===== src/rtl/arb_mux.sv =====
// rtl/arb_mux.sv - N-channel fixed/round-robin arbiter feeding a single-entry output register
// Optional transfer counter enabled by defining ARB_MUX_STATS_EN.
module arb_mux #(
    parameter  int WIDTH  = 8,
    parameter  int NUM_CH = 4,
    localparam int SEL_W  = $clog2(NUM_CH)
) (
    input  logic                    clk,
    input  logic                    rst_n,
    input  logic [NUM_CH*WIDTH-1:0] in_data,
    input  logic [NUM_CH-1:0]       in_valid,
    output logic [NUM_CH-1:0]       in_ready,
    input  logic                    mode,
    input  logic [SEL_W-1:0]        sel,
    output logic [WIDTH-1:0]        out_data,
    output logic                    out_valid,
    input  logic                    out_ready,
    output logic [SEL_W-1:0]        out_ch
`ifdef ARB_MUX_STATS_EN
    ,
    input  logic                    clr_cnt,
    output logic [15:0]             xfer_cnt
`endif
);

    typedef enum logic {S_EMPTY, S_FULL} state_e;

    state_e             state_q, state_d;
    logic [WIDTH-1:0]   data_q, data_d;
    logic [SEL_W-1:0]   ch_q, ch_d;
    logic [SEL_W-1:0]   last_q, last_d;

    logic [WIDTH-1:0]   ch_data [NUM_CH];
    logic               slot_free;
    logic               win_valid;
    logic [SEL_W-1:0]   win_idx;
    logic [SEL_W-1:0]   cand;

    for (genvar g = 0; g < NUM_CH; g++) begin : g_split
        assign ch_data[g] = in_data[g*WIDTH +: WIDTH];
    end

    assign slot_free = (state_q == S_EMPTY) || out_ready;

    // Round-robin scans last_q+1 upward with wrap, so last_q itself is tried last.
    always_comb begin
        win_valid = 1'b0;
        win_idx   = '0;
        cand      = '0;
        if (!mode) begin
            if (int'(sel) < NUM_CH) begin
                if (in_valid[sel]) begin
                    win_valid = 1'b1;
                    win_idx   = sel;
                end
            end
        end else begin
            for (int k = 1; k <= NUM_CH; k++) begin
                cand = SEL_W'((int'(last_q) + k) % NUM_CH);
                if (!win_valid && in_valid[cand]) begin
                    win_valid = 1'b1;
                    win_idx   = cand;
                end
            end
        end
    end

    // Gated by rst_n so no channel sees ready while reset is held.
    always_comb begin
        in_ready = '0;
        if (rst_n && slot_free && win_valid) begin
            in_ready[win_idx] = 1'b1;
        end
    end

    always_comb begin
        state_d = state_q;
        data_d  = data_q;
        ch_d    = ch_q;
        last_d  = last_q;
        if (slot_free) begin
            if (win_valid) begin
                state_d = S_FULL;
                data_d  = ch_data[win_idx];
                ch_d    = win_idx;
                last_d  = win_idx;
            end else begin
                state_d = S_EMPTY;
            end
        end
    end

    always_ff @(posedge clk or negedge rst_n) begin
        if (!rst_n) begin
            state_q <= S_EMPTY;
            data_q  <= '0;
            ch_q    <= '0;
            last_q  <= SEL_W'(NUM_CH - 1);
        end else begin
            state_q <= state_d;
            data_q  <= data_d;
            ch_q    <= ch_d;
            last_q  <= last_d;
        end
    end

    assign out_valid = (state_q == S_FULL);
    assign out_data  = data_q;
    assign out_ch    = ch_q;

`ifdef ARB_MUX_STATS_EN
    logic [15:0] cnt_q, cnt_d;

    // Clear wins over a same-cycle increment; count sticks at all-ones.
    always_comb begin
        cnt_d = cnt_q;
        if (clr_cnt) begin
            cnt_d = '0;
        end else if (out_valid && out_ready && (cnt_q != 16'hFFFF)) begin
            cnt_d = cnt_q + 16'd1;
        end
    end

    always_ff @(posedge clk or negedge rst_n) begin
        if (!rst_n) begin
            cnt_q <= '0;
        end else begin
            cnt_q <= cnt_d;
        end
    end

    assign xfer_cnt = cnt_q;
`endif

endmodule


===== config.mk =====
export PLATFORM = ihp-sg13g2
export DESIGN_NAME = arb_mux
export DESIGN_NICKNAME = d
export VERILOG_FILES = /design/src/rtl/arb_mux.sv
export SDC_FILE = /design/constraint.sdc
export NUM_CORES = 1
export LEC_CHECK = 0
export ABC_AREA = 1
export BUFFER_PORTS_ARGS = -buffer_cell sg13g2_buf_4
export CAP_MARGIN = 20
export CORE_MARGIN = 18
export CORE_UTILIZATION = 53
export CTS_BUF_LIST = sg13g2_buf_16
export DETAILED_ROUTE_END_ITERATION = 16
export PLACE_DENSITY_LB_ADDON = 0.25
export SETUP_SLACK_MARGIN = 0.4
export SYNTH_ARGS = -nofsm -noshare
export SYNTH_HDL_FRONTEND = slang
export SYNTH_SLANG_ARGS = --single-unit

===== constraint.sdc =====
create_clock -name clk -period 2.7 [get_ports clk]
set_input_delay 0.405 -clock clk [delete_from_list [all_inputs] [get_ports clk]]
set_output_delay 0.405 -clock clk [all_outputs]
set_load 0.005 [all_outputs]

==> results.toml, run 1 <==
[clock_tree]
cts-root-buf = "buf_16"
cts-hold-fix-buffers = 0
postCtsSetupBuffers = 0
clk_pin_slew_ps = 20
ctsResizeCount = 0
numCtsBuffers = 3
clk_latency_ps = 120
clockBufferDepth = 2
cts_htree_levels = 1
cts_tree = "built"
clock_sinks = 13

[pwr]
p_leak_nw = 76.3
vdd_drop_max_uv = 3550
p_per_area_nw_per_um2 = 439

[critical_path]
crit_path_frequent_cell = "nand2_1"
path_buf_inv = 3
crit_chain = "buf_1, nand2_1, nand2_1, nor2_1, a21oi_1, nand2b_1, nand2_2, inv_1, nand2_1, nor3_1, buf_4"
worstRegToRegCells = 14
start_kind = "flip-flop"
cp-endpoint = "in_ready[1]"
rrSetupSlack_ps = 810
r2r_end = "out_data[7]$_DFFE_PN0P_"
critPathCaptureType = "output port"
crit_family = "simple AND/OR/NAND/NOR gates"
critPathMaxStageDelay_ps = 240
rr_startpoint = "last_q[0]$_DFFE_PN1P_"
worstPathArrival_ps = 1730
path_max_fanout = 8
slowest_stage = "buf_1"
crit_start = "last_q[0]$_DFFE_PN1P_"
crit_cells = 11
worstSetupPathType = "flip-flop to output port"
cp.required_ps = 2300

[placement]
dp.cells = 238
placed_area_um2 = 2840
gp_congestion = 0.546
io_buffers = 56
hpwl_um = 4740

[detailed_routing]
wirelength_um = 5780
avgViaCountPerCell = 5.84
post_drt_wl_per_cell_um = 23.9
first_pass_iters = 4
ant_nets = 0
vias = 1414
drc_errors = 0
initialDrtViolationCount = 124

[floorplan]
ios = 57
fp.dieH_um = 98.5
rows = 16
nWellTaps = 0
die-area_um2 = 9710
initial_utilization_pct = 55.3
die_width_um = 98.5
core_area_um2 = 3740

[final_layout]
final_cells = 242
diodes = 0
num-fill-cells = 155
final_area_um2 = 2990
nNetsFinal = 285
drive_above_1_share_pct = 28.9
seq_area_um2 = 637
syn2layout_area_growth_pct = 44.1
multi_input_area_um2 = 1240

[logic_synthesis]
syn_inst = 180
ys.warnings.count = 1
syn_nets = 222
synth.distinct_cells = 22
synth-seq-cells = 13
synth.avg_cell_area_um2 = 11.5
ys_seq_area_share_pct = 30.7
netlist_area_um2 = 2070
ys.flop_type = "dfrbpq_1"

[global_routing]
use_metal2_pct = 22.6
grt_pass1_vias = 1372
metal4_usage_pct = 0.569
gr-total-overflow = 0
metal3_usage_pct = 12.3
grt_max_degree = 9
top_usage_layer = "Metal2"
grt_usage_pct = 8.51
antenna_found_initial = 0
grt_pass1_wl_um = 8900

[timing]
fin_tns_setup_ps = 0
hold_viol = 0
slew_headroom_pct = 90.3
fin_crit_ps = 2140
grt_setup_unrepaired = "false"
finalSetupViolations = 0
period_share_pct = 79.1
drv_fanout = 0
tightest_slew_ps = 243
slew_violations = 0
max_freq_ghz = 0.468
fin_skew_ps = 0.188

[min_path]
hp-class = "flip-flop to flip-flop"

[run_status]
outcome = "finished clean"

[run]
maxCapViolations = 0
-- routing by layer --
metal | part of all wire [%] | wire length, µm | up-vias
Metal5 | 0 | 0 | -
Metal2 | 49 | 2850 | 613
Metal1 | - | - | 712
Metal3 | 43 | 2470 | 89
Metal4 | 8.0 | 460 | 0
-- synthesized netlist by cell type (4+ instances only) --
| cell type | number | area, µm² |
|---|---|---|
| nand2b_1 | 4 | 36.3 |
| nand3_1 | 28 | 254 |
| dfrbpq_1 | 13 | 637 |
| nor2_1 | 30 | 218 |
| nand2_1 | 38 | 276 |
| nand2_2 | 7 | 76.2 |
| nor2b_1 | 12 | 109 |
| inv_1 | 14 | 76.2 |
| a21oi_1 | 15 | 136 |
-- worst reg2reg max path, stage delays in order (launching register included) --
cell and delay (ps):
dfrbpq_1 200, buf_1 240, nand2_1 150, a21oi_1 150, nor2_1 70, nand3_1 40
nand3_1 120, nand2_1 70, nand2_2 120, buf_1 170, buf_1 160, nand3_1 70
nand3_1 90, nor2b_1 70, nor2_1 50
-- logic make-up (layout without fill, tap and decap cells) --
kind of cell / after synthesis / count (layout) / share of synthesized area, %
XOR/XNOR: 2 / 2 / 1.40
flip-flops: 13 / 13 / 30.7
AO/OA/AOI/OAI: 20 / 20 / 9.37
buffers and inverters: 21 / 83 / 9.28
AND/OR/NAND/NOR: 124 / 124 / 49.2
-- cell type report --
type,instances,share of cell area [%]
Clock buffer,3,4.56
Clock inverter,1,0.182
Sequential cell,13,21.3
Inverter,15,3.16
Timing Repair Buffer,64,29.2
Multi-Input combinational cell,146,41.6
-- state kept, by name (all words and copies together) (netlist names) --
name       cells
last_q         2
out_ch         2
out_valid      1
out_data       8
-- cell usage in the layout, fill, tap and decap left out --
cell type and instances:
a21oi_1 15, a21oi_2 1, nor2_1 30, nand2b_1 4
dfrbpq_1 13, xnor2_1 1, buf_16 3, buf_1 8
inv_1 15, nor2b_1 12, nand4_1 1, o21ai_1 2
inv_8 1, a21o_1 2, xor2_1 1, nor2_2 2
nand2_1 38, buf_4 56, nand2_2 7, nand3_1 28
nor3_1 2
-- worst min-delay path by stage --
stage | start | end | slack (ps) | cells after the start
after CTS | out_ch[0]$_DFFE_PN0P_ | out_ch[0]$_DFFE_PN0P_ | 300 | 2
after floorplan | out_ch[0]$_DFFE_PN0P_ | out_ch[0]$_DFFE_PN0P_ | 270 | 2
after global routing | out_ch[0]$_DFFE_PN0P_ | out_ch[0]$_DFFE_PN0P_ | 320 | 2
final | out_ch[0]$_DFFE_PN0P_ | out_ch[0]$_DFFE_PN0P_ | 300 | 2
after global placement | out_ch[0]$_DFFE_PN0P_ | out_ch[0]$_DFFE_PN0P_ | 290 | 2
after detailed placement | out_ch[1]$_DFFE_PN0P_ | out_ch[1]$_DFFE_PN0P_ | 290 | 2
-- where the power goes --
part / switching [W] / internal, W / total, W
combinational: 0.000373 / 0.000290 / 0.000663
clock: 0.0000572 / 0.000163 / 0.000220
sequential: 0.0000418 / 0.000388 / 0.000429
total: 0.000472 / 0.000840 / 0.00131
-- stage by stage --
step	total power (W)	hold slack, ps	setup slack, ps	utilization, %
after floorplan	0.000870	275	1130	-
after global placement	0.00105	286	768	76.0
after detailed placement	0.00108	287	725	76.0
after CTS	0.00131	299	597	79.7
after global routing	0.00140	322	405	79.7
final	0.00131	303	564	79.7
Note: power is estimated with default switching activity, not from simulation.
==> inputs of run 2 (changes only) <==
CORE_UTILIZATION = 45   (was 53)
clock period = 1.77 ns   (was 2.7 ns; I/O delays follow)
==> results.toml, run 2 (synthesis results as in run 1) <==
[pwr]
p_clk_share_pct = 12.3
pwr-share-seq_pct = 24.6
p_leak_nw = 90.4
vdd_drop_max_uv = 9410
p_per_area_nw_per_um2 = 753
p_sw_share_pct = 36.3
p_int_w = 0.00173
comb_power_share_pct = 63.1
finalPower_w = 0.00271
p_switching_w = 0.000984

[placement]
gp_congestion = 0.531
pre_cts_slack_ps = 129
hpwl_um = 4760
io_buffers = 56

[floorplan]
nWellTaps = 0
die-area_um2 = 10800
initial_utilization_pct = 48.0
ios = 57
fp.dieH_um = 104
die_width_um = 104
core_area_um2 = 4320
rows = 17

[timing]
setup_ws_ps = 8.07
fin_skew_ps = 0.466
hold_viol = 0
tightest_slew_ps = 185
slew_headroom_pct = 92.6
period_share_pct = 99.5
drv_fanout = 0
fin_crit_ps = 1760
finalSetupViolations = 0
grt_setup_unrepaired = "true"
max_freq_ghz = 0.568
slew_violations = 0

[detailed_routing]
avgViaCountPerCell = 5.99
post_drt_wl_per_cell_um = 27.3
ant_nets = 0
drc_errors = 0
wirelength_um = 7440
vias = 1628
first_pass_iters = 4
initialDrtViolationCount = 132

[critical_path]
start_kind = "flip-flop"
crit_chain = "buf_8, inv_8, nand2_2, nand2_1, nor2_1, nor2_1, nand2_1, nand3_1, a21oi_2, buf_2, nor2_2, buf_8, nand2_1, nand3_1, nor2b_1, nor2b_1"
worstSetupPathType = "flip-flop to flip-flop"
crit_start = "last_q[0]$_DFFE_PN1P_"
path_max_fanout = 8
worstPathArrival_ps = 1770
crit_path_frequent_cell = "nand2_1"
crit_family = "simple AND/OR/NAND/NOR gates"
critPathMaxStageDelay_ps = 200
path_buf_inv = 4
slowest_stage = "dfrbpq_2"
crit_cells = 16
r2r_end = "out_data[3]$_DFFE_PN0P_"
critPathCaptureType = "flip-flop"
cp.required_ps = 1770
rrSetupSlack_ps = 8
rr_startpoint = "last_q[0]$_DFFE_PN1P_"
worstRegToRegCells = 16

[global_routing]
grt_usage_pct = 8.80
grt_max_degree = 9
top_usage_layer = "Metal2"
metal4_usage_pct = 0.909
antenna_found_initial = 0
metal3_usage_pct = 12.1
grt_pass1_vias = 1573
gr-total-overflow = 0
grt_pass1_wl_um = 10500
use_metal2_pct = 23.9

[min_path]
min_to = "out_data[7]$_DFFE_PN0P_"
hp-class = "flip-flop to flip-flop"
min_path_cells = 2
min-delay-start = "out_data[7]$_DFFE_PN0P_"

[final_layout]
drive_above_1_share_pct = 46.0
diodes = 0
final_common_cell = "buf_4"
syn2layout_area_growth_pct = 73.9
largest_register_ffs = 8
layout_common_cells = "56 x buf_4, 28 x nand3_1, 25 x nand2_2"
nNetsFinal = 315

[clock_tree]
cts_htree_levels = 1
clk_pin_slew_ps = 20
cts-root-buf = "buf_16"
clk_latency_ps = 120
numCtsBuffers = 3
clockBufferDepth = 2
clock_sinks = 13
cts_tree = "built"

[run_status]
outcome = "finished clean"

[run]
maxCapViolations = 0
==> run 2: cell count changes in the layout (fill, tap and decap cells not counted), sizes merged <==
cell / change
buf: +30
==> run 2: worst reg2reg max path: cells and delay by family (launching register included) <==
| kind | cells | stage delay [ps] |
|---|---|---|
| compound gates | 1 | 130 |
| buf+inv | 4 | 360 |
| flops | 1 | 200 |
| simple gates | 11 | 950 |
==> run 2: worst max path at each step <==
stage,endpoint,slack [ps]
after floorplan,in_ready[1],440
after global placement,in_ready[1],170
after detailed placement,in_ready[1],130
after CTS,in_ready[3],230
after global routing,out_data[3]$_DFFE_PN0P_,-80
final,out_data[3]$_DFFE_PN0P_,8
==> run 2: per-stage QoR <==
step           std cells  hold slack (ps)  setup TNS [ps]  util [%]  cell area [µm²]
3_5_place_dp         238              290               0      66.1             2850
5_1_grt              272              320            -114      83.4             3600
3_3_place_gp         238              288               0      66.1             2850
4_1_cts              265              306               0      77.1             3330
2_1_floorplan        180              275               0         -             2070
6_report             272              307               0      83.4             3600
==> run 2: timing repair <==
item	CTS	global route
hold buffers	0	0
pin swaps	13	8
endpoints found under the hold margin	0	0
setup buffers	23	7
gates cloned	0	0
endpoints found under the setup margin	16	16
resized for setup	32	35
==> run 2: routing by layer <==
layer / share of wire (%) / routed length (µm)
Metal2: 51 / 3780
Metal3: 39 / 2880
Metal4: 10 / 765
Metal5: 0.081 / 6
==> run 2: final cells by class <==
type                    instances  area, µm²
clock buffers                   3        136
clock inverters                 1       5.44
fillers                       145        715
inverters                      15       99.8
multi-input cells             146       1390
flip-flops and latches         13        640
repair buffers                 94       1330
==> run 2: power groups by stage <==
stage,clock [W],sequential [W],combinational [W]
2_1_floorplan,0,0.000644,0.000683
3_3_place_gp,0,0.000654,0.000967
3_5_place_dp,0,0.000657,0.00100
4_1_cts,0.000336,0.000659,0.00132
5_1_grt,0.000354,0.000678,0.00185
6_report,0.000335,0.000667,0.00171
==> inputs of run 3 (changes only) <==
CORE_UTILIZATION = 53   (was 45)
clock period = 2.05 ns   (was 1.77 ns; I/O delays follow)
==> results.toml, run 3 (synthesis results as in run 1) <==
[clock_tree]
cts-hold-fix-buffers = 0
cts-root-buf = "buf_16"
clock_sinks = 13
numCtsBuffers = 3
clk_latency_ps = 120
clk_pin_slew_ps = 20
cts_htree_levels = 1
cts_tree = "built"
clockBufferDepth = 2

[pwr]
p_leak_nw = 66.3
finalPower_w = 0.00197
vdd_drop_max_uv = 4990
p_per_area_nw_per_um2 = 605

[floorplan]
nWellTaps = 0
die_width_um = 98.5
initial_utilization_pct = 55.3
rows = 16
ios = 57
fp.dieH_um = 98.5
core_area_um2 = 3740
die-area_um2 = 9710

[timing]
fin_crit_ps = 1670
fin_skew_ps = 1.28
slew_headroom_pct = 91.2
period_share_pct = 81.3
drv_fanout = 0
setup_ws_ps = 383
slew_violations = 0
finalSetupViolations = 0
hold_viol = 0
grt_setup_unrepaired = "true"
fin_tns_setup_ps = 0
tightest_slew_ps = 220
max_freq_ghz = 0.600

[critical_path]
critPathCaptureType = "flip-flop"
critPathMaxStageDelay_ps = 200
r2r_end = "out_data[3]$_DFFE_PN0P_"
crit_cells = 16
slowest_stage = "dfrbpq_2"
path_buf_inv = 4
rr_startpoint = "last_q[0]$_DFFE_PN1P_"
worstSetupPathType = "flip-flop to flip-flop"
cp-endpoint = "out_data[3]$_DFFE_PN0P_"
path_max_fanout = 7
crit_path_frequent_cell = "nand2_1"
worstPathArrival_ps = 1670
start_kind = "flip-flop"
crit_family = "simple AND/OR/NAND/NOR gates"
cp.required_ps = 2050
rrSetupSlack_ps = 380
crit_chain = "buf_8, inv_8, nand2_1, nand2_2, nand2_2, nand2_1, nor2_1, a21oi_2, a21oi_2, buf_2, nor2_2, buf_2, nand2_1, nand3_1, nor2b_1, nor2b_1"
worstRegToRegCells = 16
crit_start = "last_q[0]$_DFFE_PN1P_"

[run_status]
outcome = "finished clean"

[detailed_routing]
wirelength_um = 6780
vias = 1566
avgViaCountPerCell = 6.07
wl_metal2_um = 3510
initialDrtViolationCount = 148
post_drt_wl_per_cell_um = 26.3
wl_metal4_um = 535
ant_nets = 0
first_pass_iters = 4
drc_errors = 0
wl_metal3_um = 2700

[placement]
gp_congestion = 0.564
io_buffers = 56
dp.cells = 239
pre_cts_slack_ps = 184
hpwl_um = 4820

[final_layout]
final_common_cell = "buf_4"
diodes = 0
num-fill-cells = 134
largest_register_ffs = 8
syn2layout_area_growth_pct = 57.4
drive_above_1_share_pct = 40.7
layout_common_cells = "58 x buf_4, 28 x nand3_1, 26 x nand2_1, 26 x nor2_1, 19 x nand2_2"
nNetsFinal = 301
final_cells = 258

[min_path]
hp-class = "flip-flop to flip-flop"
min_path_cells = 2

[global_routing]
grt_pass1_vias = 1420
gr-total-overflow = 0
grt_pass1_wl_um = 9310
grt_usage_pct = 8.90
antenna_found_initial = 0
grt_max_degree = 9

[run]
maxCapViolations = 0
-- run 3: cell count changes in the layout (fill, tap and decap cells not counted), sizes merged --
cell,delta
buf,-14
-- run 3: worst register-to-register path: cells and delay by family, from the launching register on --
family	cells	stage delay (ps)
AOI/OAI and AO/OA	2	260
DFF	1	200
and+or+nand+nor	10	700
buffers and inverters	4	390
-- run 3: area by class of cell --
type / count / area, µm² / area share [%]
repair buffers: 80 / 1040 / 32.0
multi-input cells: 146 / 1330 / 40.9
flip-flops and latches: 13 / 640 / 19.6
clock inverters: 1 / 5.44 / 0.167
clock buffers: 3 / 136 / 4.17
inverters: 15 / 102 / 3.12
-- run 3: repair_timing --
item | in CTS | in global routing
gates resized for setup | 9 | 28
setup buffers | 7 | 8
pin swaps | 4 | 10
endpoints found under the setup margin | 12 | 12
endpoints found under the hold margin | 0 | 0
-- run 3: per-layer routing --
layer   up-vias  GRT usage [%]  share of wire [%]
Metal3       93           13.3                 40
Metal4        4          0.155                7.9
Metal1      740              -                  -
Metal5        -              0               0.46
Metal2      729           23.4                 52
-- run 3: power breakdown --
part | internal [W] | switching (W)
clock network | 0.000214 | 0.0000750
logic | 0.000506 | 0.000605
registers | 0.000514 | 0.0000568
-- run 3: metrics by stage --
step / utilization (%) / hold slack [ps] / area, µm²
finish: 87.1 / 295 / 3260
global route: 87.1 / 335 / 3260
CTS: 82.3 / 294 / 3080
detailed placement: 76.2 / 286 / 2850
global placement: 76.2 / 286 / 2850
floorplan: - / 275 / 2070
-- run 3: how the worst min path moves through the flow --
stage | end | startpoint | slack (ps)
6_report | out_ch[0]$_DFFE_PN0P_ | out_ch[0]$_DFFE_PN0P_ | 290
5_1_grt | out_data[7]$_DFFE_PN0P_ | out_data[7]$_DFFE_PN0P_ | 330
3_5_place_dp | out_ch[1]$_DFFE_PN0P_ | out_ch[1]$_DFFE_PN0P_ | 290
4_1_cts | out_ch[1]$_DFFE_PN0P_ | out_ch[1]$_DFFE_PN0P_ | 290
3_3_place_gp | out_ch[1]$_DFFE_PN0P_ | out_ch[1]$_DFFE_PN0P_ | 290
2_1_floorplan | out_ch[0]$_DFFE_PN0P_ | out_ch[0]$_DFFE_PN0P_ | 270
